**src/rtl/vec_seq_ctrl_if.sv**
```systemverilog
// Purpose: bundles the decoder issue handshake, memory handshake and datapath controls of the vector sequencer.
// Latency: wires only, no state.
// Backpressure: issue_valid is held by the decoder until done/err; mem_req is held by the sequencer until mem_ack.
//
// Signals (master = decoder/memory side, slave = sequencer):
//   issue_valid/issue_ready  instruction handshake
//   dec_reg_write, dec_mem_read, dec_mem_write, dec_alu_op, vl  decoded instruction fields
//   mem_ack                  memory completes current element
//   alu_op, elem_idx, elem_valid, wb_en  datapath controls
//   mem_req, mem_we          memory request and store qualifier
//   stall, done, err         fetch hold, retire pulse, timeout-abort pulse
interface vec_seq_ctrl_if #(
    parameter int IDX_W = 3
);
    logic             issue_valid;
    logic             issue_ready;
    logic             dec_reg_write;
    logic             dec_mem_read;
    logic             dec_mem_write;
    logic [2:0]       dec_alu_op;
    logic [IDX_W:0]   vl;
    logic             mem_ack;
    logic [2:0]       alu_op;
    logic [IDX_W-1:0] elem_idx;
    logic             elem_valid;
    logic             wb_en;
    logic             mem_req;
    logic             mem_we;
    logic             stall;
    logic             done;
    logic             err;

    modport master (
        output issue_valid, dec_reg_write, dec_mem_read, dec_mem_write, dec_alu_op, vl, mem_ack,
        input  issue_ready, alu_op, elem_idx, elem_valid, wb_en, mem_req, mem_we, stall, done, err
    );

    modport slave (
        input  issue_valid, dec_reg_write, dec_mem_read, dec_mem_write, dec_alu_op, vl, mem_ack,
        output issue_ready, alu_op, elem_idx, elem_valid, wb_en, mem_req, mem_we, stall, done, err
    );
endinterface

```
**src/rtl/vec_seq_ctrl.sv**
```systemverilog
// Purpose: steps one decoded vector instruction element by element, driving index, write-back and memory handshake.
// Latency: vl_eff+2 cycles issue-to-done for ALU ops and zero-wait memory ops; 2 cycles for vl=0.
// Backpressure: issue_ready only in IDLE; each memory element waits for mem_ack, aborting after TIMEOUT unacked cycles.
//
// Ports: clk, rst_n (async active-low) plus the slave side of vec_seq_ctrl_if (issue handshake,
// decoded fields, mem_ack in; alu_op, elem_idx, elem_valid, wb_en, mem_req, mem_we, stall, done, err out).
module vec_seq_ctrl #(
    parameter int VLEN    = 8,
    parameter int IDX_W   = 3,
    parameter int TIMEOUT = 15
) (
    input  logic          clk,
    input  logic          rst_n,
    vec_seq_ctrl_if.slave bus
);

    typedef enum logic [2:0] {
        S_IDLE = 3'd0,
        S_ALU  = 3'd1,
        S_MEM  = 3'd2,
        S_DONE = 3'd3,
        S_ERR  = 3'd4
    } state_t;

    localparam int             CNT_W     = $clog2(TIMEOUT + 1);
    localparam logic [CNT_W-1:0] WAIT_LAST = CNT_W'(TIMEOUT - 1);
    localparam logic [IDX_W:0] VLEN_V    = (IDX_W + 1)'(VLEN);
    localparam logic [IDX_W:0] ONE_V     = (IDX_W + 1)'(1);

    state_t           state_q, state_d;
    logic [IDX_W-1:0] idx_q, idx_d;
    logic [IDX_W:0]   vl_q, vl_d;
    logic             reg_write_q, reg_write_d;
    logic             mem_read_q, mem_read_d;
    logic             mem_write_q, mem_write_d;
    logic [2:0]       alu_op_q, alu_op_d;
    logic [CNT_W-1:0] wait_q, wait_d;

    logic [IDX_W:0]   vl_eff;
    logic             last_elem;

    always_comb begin
        vl_eff    = (bus.vl > VLEN_V) ? VLEN_V : bus.vl;
        last_elem = ({1'b0, idx_q} == (vl_q - ONE_V));
    end

    always_ff @(posedge clk or negedge rst_n) begin
        if (!rst_n) begin
            state_q     <= S_IDLE;
            idx_q       <= '0;
            vl_q        <= '0;
            reg_write_q <= 1'b0;
            mem_read_q  <= 1'b0;
            mem_write_q <= 1'b0;
            alu_op_q    <= '0;
            wait_q      <= '0;
        end else begin
            state_q     <= state_d;
            idx_q       <= idx_d;
            vl_q        <= vl_d;
            reg_write_q <= reg_write_d;
            mem_read_q  <= mem_read_d;
            mem_write_q <= mem_write_d;
            alu_op_q    <= alu_op_d;
            wait_q      <= wait_d;
        end
    end

    always_comb begin
        state_d     = state_q;
        idx_d       = idx_q;
        vl_d        = vl_q;
        reg_write_d = reg_write_q;
        mem_read_d  = mem_read_q;
        mem_write_d = mem_write_q;
        alu_op_d    = alu_op_q;
        wait_d      = wait_q;

        case (state_q)
            S_IDLE: begin
                if (bus.issue_valid) begin
                    reg_write_d = bus.dec_reg_write;
                    // A load+store encoding behaves as a store: the read flag is
                    // masked here so wb_en can never fire for it.
                    mem_read_d  = bus.dec_mem_read & ~bus.dec_mem_write;
                    mem_write_d = bus.dec_mem_write;
                    alu_op_d    = bus.dec_alu_op;
                    vl_d        = vl_eff;
                    idx_d       = '0;
                    wait_d      = '0;
                    if (vl_eff == '0) begin
                        state_d = S_DONE;
                    end else if (bus.dec_mem_read || bus.dec_mem_write) begin
                        state_d = S_MEM;
                    end else begin
                        state_d = S_ALU;
                    end
                end
            end
            S_ALU: begin
                if (last_elem) begin
                    state_d = S_DONE;
                end else begin
                    idx_d = idx_q + IDX_W'(1);
                end
            end
            S_MEM: begin
                // An ack on the final wait cycle takes priority over the abort.
                if (bus.mem_ack) begin
                    wait_d = '0;
                    if (last_elem) begin
                        state_d = S_DONE;
                    end else begin
                        idx_d = idx_q + IDX_W'(1);
                    end
                end else if (wait_q == WAIT_LAST) begin
                    state_d = S_ERR;
                end else begin
                    wait_d = wait_q + CNT_W'(1);
                end
            end
            S_DONE:  state_d = S_IDLE;
            S_ERR:   state_d = S_IDLE;
            default: state_d = S_IDLE;
        endcase
    end

    // Outputs decode straight from the state register so an async reset
    // clears them (and drops mem_req) without waiting for a clock edge.
    assign bus.issue_ready = (state_q == S_IDLE);
    assign bus.elem_valid  = (state_q == S_ALU) || (state_q == S_MEM);
    assign bus.mem_req     = (state_q == S_MEM);
    assign bus.mem_we      = (state_q == S_MEM) && mem_write_q;
    assign bus.wb_en       = ((state_q == S_ALU) && reg_write_q) ||
                             ((state_q == S_MEM) && bus.mem_ack && mem_read_q);
    assign bus.stall       = ((state_q == S_IDLE) && bus.issue_valid) ||
                             (state_q == S_ALU) || (state_q == S_MEM);
    assign bus.done        = (state_q == S_DONE);
    assign bus.err         = (state_q == S_ERR);
    assign bus.alu_op      = alu_op_q;
    assign bus.elem_idx    = idx_q;

endmodule

```
**src/flat_wrapper.sv**
```systemverilog
// flat-port wrapper written by rule: the top's interface ports become plain ports
module vec_seq_ctrl_flat 
#(
    parameter int VLEN    = 8,
    parameter int IDX_W   = 3,
    parameter int TIMEOUT = 15
)
  (clk, rst_n, bus_issue_valid, bus_dec_reg_write, bus_dec_mem_read, bus_dec_mem_write, bus_dec_alu_op, bus_vl, bus_mem_ack, bus_issue_ready, bus_alu_op, bus_elem_idx, bus_elem_valid, bus_wb_en, bus_mem_req, bus_mem_we, bus_stall, bus_done, bus_err);
  vec_seq_ctrl_if #(.IDX_W(IDX_W)) bus_i ();
  input  logic clk;
  input  logic rst_n;
  input wire logic [$bits(bus_i.issue_valid)-1:0] bus_issue_valid;
  input wire logic [$bits(bus_i.dec_reg_write)-1:0] bus_dec_reg_write;
  input wire logic [$bits(bus_i.dec_mem_read)-1:0] bus_dec_mem_read;
  input wire logic [$bits(bus_i.dec_mem_write)-1:0] bus_dec_mem_write;
  input wire logic [$bits(bus_i.dec_alu_op)-1:0] bus_dec_alu_op;
  input wire logic [$bits(bus_i.vl)-1:0] bus_vl;
  input wire logic [$bits(bus_i.mem_ack)-1:0] bus_mem_ack;
  output wire logic [$bits(bus_i.issue_ready)-1:0] bus_issue_ready;
  output wire logic [$bits(bus_i.alu_op)-1:0] bus_alu_op;
  output wire logic [$bits(bus_i.elem_idx)-1:0] bus_elem_idx;
  output wire logic [$bits(bus_i.elem_valid)-1:0] bus_elem_valid;
  output wire logic [$bits(bus_i.wb_en)-1:0] bus_wb_en;
  output wire logic [$bits(bus_i.mem_req)-1:0] bus_mem_req;
  output wire logic [$bits(bus_i.mem_we)-1:0] bus_mem_we;
  output wire logic [$bits(bus_i.stall)-1:0] bus_stall;
  output wire logic [$bits(bus_i.done)-1:0] bus_done;
  output wire logic [$bits(bus_i.err)-1:0] bus_err;
  assign bus_i.issue_valid = bus_issue_valid;
  assign bus_i.dec_reg_write = bus_dec_reg_write;
  assign bus_i.dec_mem_read = bus_dec_mem_read;
  assign bus_i.dec_mem_write = bus_dec_mem_write;
  assign bus_i.dec_alu_op = bus_dec_alu_op;
  assign bus_i.vl = bus_vl;
  assign bus_i.mem_ack = bus_mem_ack;
  assign bus_issue_ready = bus_i.issue_ready;
  assign bus_alu_op = bus_i.alu_op;
  assign bus_elem_idx = bus_i.elem_idx;
  assign bus_elem_valid = bus_i.elem_valid;
  assign bus_wb_en = bus_i.wb_en;
  assign bus_mem_req = bus_i.mem_req;
  assign bus_mem_we = bus_i.mem_we;
  assign bus_stall = bus_i.stall;
  assign bus_done = bus_i.done;
  assign bus_err = bus_i.err;
  vec_seq_ctrl #(.VLEN(VLEN), .IDX_W(IDX_W), .TIMEOUT(TIMEOUT)) u_core (.clk(clk), .rst_n(rst_n), .bus(bus_i));
endmodule
```
**config.mk**
```make
export PLATFORM = ihp-sg13g2
export DESIGN_NAME = vec_seq_ctrl_flat
export DESIGN_NICKNAME = d
export VERILOG_FILES = /design/src/rtl/vec_seq_ctrl_if.sv /design/src/rtl/vec_seq_ctrl.sv /design/src/flat_wrapper.sv
export SDC_FILE = /design/constraint.sdc
export NUM_CORES = 1
export LEC_CHECK = 0
export BUFFER_PORTS_ARGS = -buffer_cell sg13g2_buf_2
export CAP_MARGIN = 20
export CORE_MARGIN = 24
export CORE_UTILIZATION = 50
export CTS_BUF_LIST = sg13g2_buf_4 sg13g2_buf_8
export DETAILED_ROUTE_END_ITERATION = 16
export HOLD_SLACK_MARGIN = 0.1
export PLACE_DENSITY = 0.76
export SLEW_MARGIN = 20
export SYNTH_ARGS = -nofsm -noshare
export SYNTH_HDL_FRONTEND = slang
export SYNTH_SLANG_ARGS = --single-unit
```
**constraint.sdc**
```tcl
create_clock -name clk -period 1.91 [get_ports clk]
set_input_delay 0.382 -clock clk [delete_from_list [all_inputs] [get_ports clk]]
set_output_delay 0.382 -clock clk [all_outputs]
set_load 0.005 [all_outputs]
```
# Word level (Yosys, flattened, before mapping)

Cells that the tools add are included.

Mux-type cells: 16
Reductions and logical operators: 18
Magnitude comparators: 1
Eq/ne operators: 10
$add $sub $neg: 3
Bitwise operators: 2

Operator list:

| operator                                                                | number |
|---|---|
| 3-bit two-way mux                                                       | 8 |
| 3-bit case mux with 3 select lines                                      | 2 |
| 4-bit two-way mux                                                       | 4 |
| 4-bit case mux with 2 select lines                                      | 1 |
| 3-bit by 2-bit equality test with 1-bit output, second input constant   | 2 |
| 3-bit AND reduction                                                     | 2 |
| 1-bit logical AND                                                       | 5 |
| 1-bit logical OR                                                        | 5 |
| 4-bit by 1-bit adder with 4-bit output, second input constant           | 1 |
| 3-bit by 4-bit equality test with 1-bit output                          | 1 |
| 4-bit equality test, second input constant                              | 1 |
| 4-bit greater-than comparator, second input constant                    | 1 |
| 4-bit logical NOT                                                       | 1 |
| 2-bit inequality test, second input constant                            | 2 |
| 2-bit AND reduction                                                     | 2 |
| 4-bit by 1-bit subtractor with 4-bit output, second input constant      | 1 |
| 3-bit by 1-bit adder with 3-bit output, second input constant           | 1 |
| 3-bit by 1-bit equality test with 1-bit output, second input constant   | 1 |
| 3-bit equality test, second input constant                              | 1 |
| 3-bit logical NOT                                                       | 1 |
| 3-bit by 2-bit inequality test with 1-bit output, second input constant | 1 |
| 3-bit inequality test, second input constant                            | 1 |
| 3-bit nonzero test                                                      | 1 |
| 2-bit two-way mux                                                       | 1 |
| 3 further kinds                                                         | 3 |

Input bits: 14
Register bits: 20
Output and inout bits: 14
Logic and storage cells: 58

# Logic depth before layout (Yosys ltp)

Gate-level depths: netlist of the first run.

Depth after elaboration: 6
Depth in mapped cells: 6
Mapped depth without buffers: 5

# Worst setup path after synthesis of the first run

Ideal clock, no wire load.

Path type: register -> output
Start: register u_core.state_q[0]
End: output port bus_stall
Stages on the path, launching flop included: 6
Setup slack: 0.812 ns
Data required time: 1.528 ns
Data arrival time: 0.716 ns
Cell sequence: dfrbpq_1 buf_4 nor3_2 nand2_2 buf_1 nand2b_1

Word-level cells in the longest chain between the ends: 4
Elaborated cells between the ends (all ways): 6

RTL lines:

| element                | line                | text |
|---|---|---|
| start, declared        | vec_seq_ctrl.sv:30  | `state_t state_q, state_d;` |
| start signal, assigned | vec_seq_ctrl.sv:58  | `state_q <= state_d;` |
| 3-bit logical NOT      | --                  |  |
| via bus_issue_ready    | flat_wrapper.sv:19  | `output wire logic [$bits(bus_i.issue_ready)-1:0] bus_issue_ready;` |
| 1-bit logical AND      | vec_seq_ctrl.sv:136 | `assign bus.stall = ((state_q == S_IDLE) && bus.issue_valid) \|\|` |
| 1-bit logical OR       | vec_seq_ctrl.sv:136 |  |
| 1-bit logical OR       | vec_seq_ctrl.sv:137 | `(state_q == S_ALU) \|\| (state_q == S_MEM);` |
| end, declared          | flat_wrapper.sv:26  | `output wire logic [$bits(bus_i.stall)-1:0] bus_stall;` |

The timed path passes the listed nets, and every way through them passes these cells.

# Worst setup path after layout of the first run

Start: register u_core.state_q[1]
End: output port bus_stall

Word-level cells in the longest chain between the ends: 4
Elaborated cells between the ends (all ways): 6

RTL lines:

| element            | line |
|---|---|
| 3-bit logical NOT  | vec_seq_ctrl.sv:136 |
| 1-bit logical AND  | vec_seq_ctrl.sv:136 |
| 1-bit logical OR   | vec_seq_ctrl.sv:136 |
| 1-bit logical OR * | vec_seq_ctrl.sv:137 |

Mark *: on every way between the ends. The rest lies on a longest branch, timed or not.

==> key figures, run 1 <==
Clock network
  • Worst-Skew Late Latency: between 150 and 200 ps
  • Htree depth: 2
  • Clock sinks: 20
  • Total CTS buffers: 5
  • Clk pin slew, worst setup/hold paths: around 40 ps
  • CTS max path bufs: 2
  • Root buf cell: buf_4
  • Post-CTS setup buffer count: 0
  • Hold_buf cts: 0
  • Post-cts repair resize count: 0
  • CTS tree: built

STA
  • Part of the cycle the worst path needs: 0.731
  • Endpoints failing hold: 0
  • Post-Route Setup TNS: 0 ps
  • Fin Clk Skew: ~5.0 ps
  • Minimum clock period: about 1400 ps
  • Slew Limit Headroom: 0.812
  • Final Setup Violations: 0
  • Slew @ Worst Pin: around 470 ps
  • Fmax achieved: roughly 700 MHz
  • RSZ-0062 raised after global routing: false
  • Slew Viols, Final: 0
  • Max-fanout violation count: 0

Die
  • Die height: roughly 110 um
  • Tap Cells: 0
  • Io pins: 28
  • Die X: between 100 and 150 um
  • Initial cell density of the core: 0.531
  • Core Area: around 3800 um2
  • Row cnt: 16
  • Die ar.: between 10000 and 15000 um2

Synth
  • Synthesized cell area: a little over 2000 um2
  • Mapped Cells: around 120
  • Ys Warns: 1
  • Seq cells post-synth: 20
  • Sequential area share after synthesis: 0.481
  • Syn nets: ~140
  • Synth cell types: 28
  • Syn avg cell area: around 16 um2

Placed design
  • DP Cell Count: 153
  • Number of port buffers: 27
  • Placed inst area: between 2000 and 2500 um2
  • GP Congestion: 0.523
  • Detail Placement HPWL: around 3100 um

Cells and area
  • Filler instances: 198
  • Layout area overhead: 15.9%
  • Fraction of layout cells with a size suffix above 1: 0.222
  • Layout Nets: around 170
  • # diodes: 0
  • Commonest cells after routing, fill and taps aside: 27 x buf_2, 20 x dfrbpq_1, 13 x o21ai_1, 12 x nand2_1
  • Commonest non-fill, non-tap cell in the layout: buf_2
  • Core Util, Final: 0.616
  • Post-route cell area: around 2400 um2
  • Non-filler instance count after layout: ~160

Setup path
  • R2r setup slk: 530 ps
  • Worst EP required: approximately 1500 ps
  • CP arrival: between 1000 and 1500 ps
  • Startpoint class of the critical path: flop
  • Critical path class: flop to primary output
  • Nature of the critical path endpoint: primary output
  • CP max FO: 8

Power
  • Pleak: ~110 nW
  • Peak supply drop: between 0.007 and 0.008 V
  • Total Power: 1.64 mW
  • PD cells: ~690 nW/um2

Routing
  • Initial DRC count: between 70 and 80
  • Drt wl/cell: ~25 um
  • Via count: 998
  • DRC Markers: 0
  • Final WL: between 3000 and 4000 um
  • Vias per inst: between 6 and 7
  • Pre-antenna DRT Iters: 4
  • Final ANT Viol Nets: 0

GRT
  • Number of global-route vias before repair: around 1000
  • Initial antenna violation count: 0
  • Gr usage total: 0.0450
  • Global-route wire length before repair: around 6200 um
  • Largest net degree at the start of global routing: 9
  • Grt ovf: 0

Run status
  • Status: complete, no violations

Flow run
  • Max-cap violations: 0

Worst hold path
  • Worst hold path class: flop to flop
-- cell usage after synthesis --
master | n | area share
or3_1 | 2 | 0.012
nor3_2 | 1 | 0.0080
buf_2 | 1 | 0.0045
nand2_2 | 1 | 0.0053
buf_4 | 1 | 0.0071
a21oi_1 | 3 | 0.013
a22oi_1 | 1 | 0.0053
nor2_1 | 7 | 0.025
inv_1 | 5 | 0.013
nor4_1 | 2 | 0.011
buf_1 | 2 | 0.0071
nand3_1 | 9 | 0.040
or2_1 | 2 | 0.0089
mux2_1 | 8 | 0.071
or4_1 | 2 | 0.014
o21ai_1 | 13 | 0.058
nand4_1 | 2 | 0.011
a221oi_1 | 2 | 0.014
and2_1 | 4 | 0.018
nand2_1 | 12 | 0.043
nand2b_1 | 9 | 0.040
nor3_1 | 3 | 0.013
nor2_2 | 1 | 0.0053
xnor2_1 | 2 | 0.014
nand3b_1 | 4 | 0.025
xor2_1 | 3 | 0.021
dfrbpq_1 | 20 | 0.48
nor2b_1 | 2 | 0.0089
-- final timing paths --
path / startpoint / endpoint / depth (start not counted)
min in group asynchronous: rst_n / u_core.state_q[1] / 1
hold / removal: u_core.mem_read_q / u_core.mem_read_q / 2
setup reg to reg: u_core.bus.elem_idx[1] / u_core.state_q[0] / 5
max in group asynchronous: rst_n / u_core.bus.elem_idx[0] / 2
setup / recovery: u_core.state_q[1] / bus_stall / 5
hold reg to reg: u_core.mem_read_q / u_core.mem_read_q / 2
-- per-layer routing --
| layer | up-vias | wire, um | share of wire | global-route usage |
|---|---|---|---|---|
| Metal3 | 21 | 1900 | 0.49 | 0.0783 |
| Metal5 | - | 0 | 0 | 0 |
| Metal2 | 459 | 1910 | 0.49 | 0.104 |
| Metal4 | 0 | 71 | 0.018 | 0 |
| Metal1 | 518 | - | - | - |
-- report_power, final --
group / internal [mW] / switching [mW]
registers: 0.787 / 0.0858
logic: 0.292 / 0.286
clock network: 0.0961 / 0.0875
total: 1.18 / 0.460
-- flip-flops by register name, summed over array words and instances, names as in the netlist --
name	cells
u_core.bus.alu_op	3
u_core.mem_read_q	1
u_core.wait_q	4
u_core.mem_write_q	1
u_core.state_q	3
u_core.reg_write_q	1
u_core.bus.elem_idx	3
u_core.vl_q	4
-- worst max-delay path: stages (launching register included) --
cell and delay, ps:
dfrbpq_1 230, buf_1 150, nor3_2 120, nand2_2 170
nand2b_1 80, buf_2 90
-- stage by stage --
step	hold WS [ps]	worst slack, ps
floorplan	262	812
global placement	277	653
detailed placement	304	558
CTS	315	492
global route	328	394
finish	312	514
-- logic make-up after synthesis --
kind of cell | share of synthesized area
XOR/XNOR | 0.0357
AO/OA/AOI/OAI | 0.0909
buffers and inverters | 0.0321
multiplexers | 0.0713
flip-flops | 0.481
AND/OR/NAND/NOR | 0.289
-- layout make-up --
| type | count | area, um2 | share of cell area |
|---|---|---|---|
| multi-input cells | 95 | 991 | 0.420 |
| flip-flops and latches | 20 | 980 | 0.415 |
| repair buffers | 33 | 288 | 0.122 |
| clock buffers | 5 | 72.6 | 0.0308 |
| inverters | 5 | 27.2 | 0.0115 |
Power figures use the tool's default switching activity.
==> run 2: changes to the inputs <==
--- a/config.mk
+++ b/config.mk
@@ -5,6 +5,7 @@
 export SDC_FILE = /design/constraint.sdc
 export NUM_CORES = 1
 export LEC_CHECK = 0
+export ABC_AREA = 1
 export BUFFER_PORTS_ARGS = -buffer_cell sg13g2_buf_2
 export CAP_MARGIN = 20
 export CORE_MARGIN = 24
==> constraint.sdc (replaced) <==
create_clock -name clk -period 1.4 [get_ports clk]
set_input_delay 0.28 -clock clk [delete_from_list [all_inputs] [get_ports clk]]
set_output_delay 0.28 -clock clk [all_outputs]
set_load 0.005 [all_outputs]
==> run 2 against run 1 <==
Effect of this change:
- clock-buffer cell count stayed put
- non-clock buffer count is 1 lower
- synthesized area up 1.5%
- die area is 0.86% higher
- sequential power rose by 33%
- clock skew shrank 3.1 ps
- worst hold slack worse by 49 ps
- first-iteration DRC count up 28%
- global-route usage rose by 0.53 points
- worst setup slack got worse by 400 ps
- flip-flop and latch count unchanged
- final cell count increased by 16%
- critical endpoint is now bus_wb_en
- highest routed layer unchanged
==> key figures, run 2 <==
Power
  • Pleak: 99.7 nW (-6.0%)
  • Total Power: 2.29 mW (+40%)
  • PD cells: 943 nW/um2 (+36%)
  • Peak supply drop: 0.00650 V (-9.1%)

Setup path
  • Worst flop-to-flop path endpoint: u_core.bus.elem_idx[2]
  • Startpoint class of the critical path: flop
  • Critical path class: flop to primary output
  • Worst R2R Path Depth: 9 (+4)
  • Largest stage delay on the critical path: 210 ps (-20 ps)
  • Nature of the critical path endpoint: primary output
  • R2r setup slk: 300 ps (-230 ps)
  • Critical-path top delay cell: dfrbpq_2
  • Critical path, cell by cell: nor2_2, inv_2, nor2_2, inv_1, nor2_2, inv_1, o21ai_1, buf_2
  • CP max FO: 5 (-3)
  • FF-to-FF Start: u_core.vl_q[1]
  • Worst EP required: 1120 ps (-410 ps)
  • Most common cell on crit path: nor2_2
  • CP arrival: 1000 ps (about the same)

STA
  • Endpoints failing hold: 0 (unchanged)
  • Fmax achieved: a little under 800 MHz
  • Minimum clock period: around 1300 ps
  • Max-fanout violation count: 0 (unchanged)
  • Final Setup Violations: 0 (unchanged)
  • Post-Route Setup TNS: 0 ps (unchanged)
  • Setup ws final: 118 ps (-396 ps)
  • Slew Viols, Final: 0 (unchanged)
  • Slew @ Worst Pin: 237 ps (-233 ps)
  • Slew Limit Headroom: 0.905 (+0.0930)
  • Part of the cycle the worst path needs: 0.916
  • Fin Clk Skew: 1.88 ps (-3.15 ps)
  • RSZ-0062 raised after global routing: false
  • Fin Hold WS: 263 ps (-48.7 ps)

Clock network
  • Hold_buf cts: 0 (unchanged)
  • Root buf cell: buf_4
  • Clock sinks: 20 (unchanged)
  • Clk pin slew, worst setup/hold paths: 40 ps (about the same)
  • Total CTS buffers: 5 (unchanged)
  • Htree depth: 2 (unchanged)
  • Worst-Skew Late Latency: 190 ps (about the same)
  • CTS max path bufs: 2 (unchanged)
  • CTS tree: built

GRT
  • Grt ovf: 0 (unchanged)
  • Gr usage total: 0.0503 (+0.00530)
  • Global-route wire length before repair: 6690 um (+8.2%)
  • Number of global-route vias before repair: 1041 (+2.7%)
  • Initial antenna violation count: 0 (unchanged)
  • Largest net degree at the start of global routing: 9 (unchanged)

Synth
  • Ys Warns: 1 (unchanged)
  • Syn nets: 161 (+17%)
  • Syn avg cell area: 14.1 um2 (-14%)
  • Synthesized cell area: 2070 um2 (+1.5%)
  • Sequential area share after synthesis: 0.474 (-0.00717)
  • Seq cells post-synth: 20 (unchanged)
  • Post-synthesis xor/xnor area fraction: 0.0281 (-0.00756)
  • Simple-gate portion of the synthesized area: 0.284 (-0.00430)
  • Synth cell types: 20 (-29%)
  • Yosys top cell by area: dfrbpq_1
  • Mapped Cells: 147 (+19%)
  • Most frequent cell after synthesis: nand2_1
  • Post-synthesis mux area share: 0.0386 (-0.0327)
  • Compound-Gate Fraction of Synth Area: 0.101 (+0.0100)
  • Largest family of logic cells by synthesized area: simple AND/OR/NAND/NOR gates
  • Ys flop type: dfrbpq_1
  • Post-synth top cells: 29 x nand2_1, 22 x inv_1, 20 x dfrbpq_1, 12 x nor2_1, 11 x a21oi_1
  • Share of the synthesized area in the top cell type: 0.474 (-0.00717)
  • Largest cells by area after synthesis: dfrbpq_1 47%, nand2_1 10%, inv_1 5.8%, a21oi_1 4.8%, nor2_1 4.2%

Worst hold path
  • Worst hold path class: primary input to flop
  • HP Start: bus_vl[1]
  • Hold EP: u_core.vl_q[1]
  • Hold path depth: 3 (+1)

Die
  • Tap Cells: 0 (unchanged)
  • Core Area: 3860 um2 (+0.76%)
  • Die height: 112 um (+0.43%)
  • Io pins: 28 (unchanged)
  • Initial cell density of the core: 0.535 (+0.00399)
  • Die ar.: 12600 um2 (+0.86%)
  • Die X: 112 um (+0.43%)
  • Row cnt: 16 (unchanged)

Placed design
  • Worst slack, placed: 258 ps (-301 ps)
  • DP Cell Count: 177 (+16%)
  • Placed inst area: 2330 um2 (+2.1%)
  • Number of port buffers: 27 (unchanged)
  • Detail Placement HPWL: 3430 um (+9.1%)
  • GP Congestion: 0.504 (-3.6%)

Flow run
  • Max-cap violations: 0 (unchanged)

Cells and area
  • Largest registers: u_core.vl_q (4), u_core.wait_q (4)
  • Non-filler instance count after layout: 184 (+16%)
  • # diodes: 0 (unchanged)
  • Register area: 983 um2 (+0.37%)
  • Commonest non-fill, non-tap cell in the layout: nand2_1
  • Filler instances: 219 (+11%)
  • Layout area overhead: 17.5%
  • Area occupied by multi-input gates: 938 um2 (-5.3%)
  • Layout Nets: 200 (+15%)
  • Fraction of layout cells with a size suffix above 1: 0.272 (+0.0502)
  • Core Util, Final: 0.629 (+0.0132)
  • Post-route cell area: 2430 um2 (+2.9%)
  • Commonest cells after routing, fill and taps aside: 29 x nand2_1, 27 x buf_2, 22 x inv_1, 18 x dfrbpq_1

Routing
  • Initial DRC count: 97 (+28%)
  • Vias per inst: 5.61 (-11%)
  • Via count: 1033 (+3.5%)
  • DRC Markers: 0 (unchanged)
  • Final ANT Viol Nets: 0 (unchanged)
  • Final WL: 4190 um (+7.7%)
  • Pre-antenna DRT Iters: 4 (unchanged)
  • Drt wl/cell: 22.8 um (-7.5%)

Run status
  • Status: complete, no violations
==> run 2: cell types whose count changed after synthesis, moves of 4 or more <==
cell / change
nor2_2: +4
nand3b_1: -4
nor2_1: +5
a21oi_1: +8
and2_1: -4
inv_1: +17
mux2_1: -8
mux2_2: +4
o21ai_1: -5
nand2_1: +17
==> run 2: what timing repair did <==
action                                  in CTS  in global routing
gates resized for setup                      0                  3
endpoints found under the setup margin       0                  2
setup buffers                                0                  2
==> run 2: critical path: cells and delay by family, from the launching register on <==
family,cells,cell delay [ps]
buffers and inverters,4,260
AOI/OAI and AO/OA,1,100
and+or+nand+nor,3,240
DFF,1,210
==> run 2: how the worst max path moves through the flow <==
stage | cells past startpoint | end | from | slack (ps)
5_1_grt | 8 | bus_wb_en | u_core.state_q[0] | 10
4_1_cts | 8 | bus_wb_en | u_core.state_q[2] | 40
2_1_floorplan | 7 | bus_stall | u_core.state_q[2] | 420
3_3_place_gp | 8 | bus_wb_en | u_core.state_q[0] | 290
6_report | 8 | bus_wb_en | u_core.state_q[2] | 120
3_5_place_dp | 8 | bus_wb_en | u_core.state_q[2] | 260
==> run 2: kinds of logic (layout without fill, tap and decap cells) <==
family / Yosys count / count (layout)
XOR/XNOR: 4 / 4
AO/OA/AOI/OAI: 22 / 22
flip-flops: 20 / 20
buffers and inverters: 26 / 63
multiplexers: 4 / 4
AND/OR/NAND/NOR: 71 / 71
==> run 2: power breakdown <==
group / total [mW] / internal, mW / switching [mW]
registers: 1.16 / 1.06 / 0.0967
logic: 0.880 / 0.373 / 0.507
clock network: 0.254 / 0.131 / 0.123
==> run 2: per-layer routing <==
metal   share of wire  track usage  wire, um
Metal2           0.57        0.142      2400
Metal5              0            0         0
Metal4          0.025            0       106
Metal3           0.40       0.0687      1680
==> run 2: cell type report <==
type / instances / share of cell area
Clock buffer: 5 / 0.0299
Inverter: 26 / 0.0628
Multi-Input combinational cell: 101 / 0.386
Sequential cell: 20 / 0.405
Timing Repair Buffer: 32 / 0.116
==> run 3: changes to the inputs <==
--- a/config.mk
+++ b/config.mk
@@ -5,7 +5,6 @@
 export SDC_FILE = /design/constraint.sdc
 export NUM_CORES = 1
 export LEC_CHECK = 0
-export ABC_AREA = 1
 export BUFFER_PORTS_ARGS = -buffer_cell sg13g2_buf_2
 export CAP_MARGIN = 20
 export CORE_MARGIN = 24
==> constraint.sdc (replaced) <==
create_clock -name clk -period 1.3 [get_ports clk]
set_input_delay 0.26 -clock clk [delete_from_list [all_inputs] [get_ports clk]]
set_output_delay 0.26 -clock clk [all_outputs]
set_load 0.005 [all_outputs]
==> run 3 against run 2 <==
Effect of this change:
- flip-flop and latch count is the same
- worst setup slack lost 39 ps
- sequential power grew 12%
- power grew 7.9%
- first-iteration DRC count grew 8.2%
- clock skew grew 5.6 ps
- cell area grew 0.45%
- utilization grew 0.76 points
- clock power grew 8.3%
- critical path depth shrank 3
- register-to-register slack lost 120 ps
- critical endpoint is now bus_stall
- largest power group unchanged
==> key figures, run 3 (synthesis gave the netlist of run 1 again) <==
Clock network
  • Htree depth: 2 (unchanged)
  • Total CTS buffers: 5 (unchanged)
  • Clk pin slew, worst setup/hold paths: 40 ps (about the same)
  • Clock sinks: 20 (unchanged)
  • CTS max path bufs: 2 (unchanged)
  • Hold_buf cts: 0 (unchanged)
  • Root buf cell: buf_4
  • Worst-Skew Late Latency: 190 ps (about the same)
  • CTS tree: built

STA
  • RSZ-0062 raised after global routing: false
  • Fin Clk Skew: 7.51 ps (+5.63 ps)
  • Endpoints failing hold: 0 (unchanged)
  • Slew @ Worst Pin: 240 ps (+2.40 ps)
  • Part of the cycle the worst path needs: 0.939
  • Minimum clock period: 1220 ps
  • Setup ws final: 79.4 ps (-38.8 ps)
  • Post-Route Setup TNS: 0 ps (unchanged)
  • Slew Viols, Final: 0 (unchanged)
  • Final Setup Violations: 0 (unchanged)
  • Fmax achieved: 819 MHz
  • Slew Limit Headroom: 0.904 (-0.000956)
  • Max-fanout violation count: 0 (unchanged)

Cells and area
  • Largest registers: u_core.vl_q (4), u_core.wait_q (4)
  • Layout Nets: 184 (-8.0%)
  • Layout area overhead: 19.8%
  • Commonest cells after routing, fill and taps aside: 29 x buf_2, 20 x dfrbpq_1, 14 x buf_1, 13 x o21ai_1, 12 x nand2_1
  • Filler instances: 191 (-13%)
  • Commonest non-fill, non-tap cell in the layout: buf_2
  • # diodes: 0 (unchanged)
  • Non-filler instance count after layout: 168 (-8.7%)
  • Fraction of layout cells with a size suffix above 1: 0.226 (-0.0455)

Routing
  • DRC Markers: 0 (unchanged)
  • DRT Metal2 WL: 2070 um (-14%)
  • Wire length on Metal3: 1910 um (+14%)
  • Final ANT Viol Nets: 0 (unchanged)
  • Drt wl/cell: 24.3 um (+6.7%)
  • Initial DRC count: 105 (+8.2%)
  • Vias per inst: 6.22 (+11%)
  • Via count: 1045 (+1.2%)
  • Routed wl Metal4: 103 um (-2.8%)
  • Pre-antenna DRT Iters: 4 (unchanged)
  • Final WL: 4080 um (-2.6%)

Placed design
  • GP Congestion: 0.523 (+3.8%)
  • Worst slack, placed: 89.7 ps (-168 ps)
  • Number of port buffers: 27 (unchanged)
  • Detail Placement HPWL: 3280 um (-4.4%)
  • DP Cell Count: 157 (-11%)

Die
  • Initial cell density of the core: 0.531 (-0.00399)
  • Die X: 112 um (-0.43%)
  • Row cnt: 16 (unchanged)
  • Io pins: 28 (unchanged)
  • Die height: 112 um (-0.43%)
  • Core Area: 3830 um2 (-0.75%)
  • Die ar.: 12500 um2 (-0.85%)
  • Tap Cells: 0 (unchanged)

Power
  • Peak supply drop: 0.00939 V (+44%)
  • PD cells: 1010 nW/um2 (+7.4%)
  • Pleak: 102 nW (+1.8%)

GRT
  • Gr usage total: 0.0466 (-0.00364)
  • Global-route wire length before repair: 6350 um (-5.1%)
  • Largest net degree at the start of global routing: 9 (unchanged)
  • Initial antenna violation count: 0 (unchanged)
  • Number of global-route vias before repair: 1031 (-0.96%)
  • Grt ovf: 0 (unchanged)

Setup path
  • Worst Setup SP: u_core.state_q[0]
  • CP arrival: 960 ps (-40 ps)
  • Worst EP required: 1040 ps (-80 ps)
  • FF-to-FF Start: u_core.state_q[1]
  • Worst R2R Path Depth: 6 (-3)
  • Critical path class: flop to primary output
  • Startpoint class of the critical path: flop
  • Worst flop-to-flop path endpoint: u_core.bus.elem_idx[1]
  • R2r setup slk: 180 ps (-120 ps)
  • Nature of the critical path endpoint: primary output
  • CP max FO: 8 (+3)
  • Setup crit end: bus_stall

Worst hold path
  • Hold path depth: 3 (unchanged)
  • Worst hold path class: primary input to flop

Flow run
  • Max-cap violations: 0 (unchanged)

Run status
  • Status: complete, no violations
run 3: changes by cell type in the layout (fill, tap and decap cells not counted), moves of 5 or more:
cell     delta
buf_1       +9
a21oi_1     -8
nand2_1    -17
nor2_1      -5
mux2_1      +8
inv_1      -17
o21ai_1     +5
run 3: timing repair:
item	CTS	global route
resized for setup	0	1
setup buffers	0	6
endpoints found under the setup margin	0	6
run 3: critical path: stages (launching register included):
cell	delay, ps
dfrbpq_1	250
buf_1	130
nor3_2	130
nand2_2	120
nand2b_1	70
buf_2	80
run 3: area by class of cell:
cell class              instances  area (um2)  area share
clock buffers                   5        72.6      0.0298
inverters                       5        27.2      0.0112
multi-input cells              95         994       0.408
flip-flops and latches         20         980       0.402
repair buffers                 43         365       0.150
run 3: worst min-delay path by stage:
stage | slack (ps) | start | endpoint
floorplan | 260 | u_core.mem_read_q | u_core.mem_read_q
global placement | 280 | u_core.mem_read_q | u_core.mem_read_q
detailed placement | 280 | u_core.mem_read_q | u_core.mem_read_q
CTS | 260 | bus_vl[1] | u_core.vl_q[1]
global route | 260 | bus_vl[0] | u_core.vl_q[0]
finish | 260 | bus_vl[0] | u_core.vl_q[0]
run 3: per-layer routing:
metal | global-route usage | up-vias | share of wire
Metal4 | 0 | 0 | 0.025
Metal2 | 0.113 | 474 | 0.51
Metal5 | 0 | - | 0
Metal1 | - | 540 | -
Metal3 | 0.0777 | 31 | 0.47
run 3: power breakdown:
part           total [mW]  switching, mW  internal [mW]
Combinational       0.899          0.433          0.466
Clock               0.275          0.134          0.141
Sequential           1.30          0.139           1.16
run 3: through the flow:
step	hold slack, ps	instance area, um2	total power, mW	utilization
2_1_floorplan	262	2040	1.84	-
3_3_place_gp	278	2320	2.14	0.605
3_5_place_dp	280	2320	2.18	0.605
4_1_cts	257	2390	2.46	0.624
5_1_grt	257	2440	2.63	0.636
6_report	258	2440	2.47	0.636
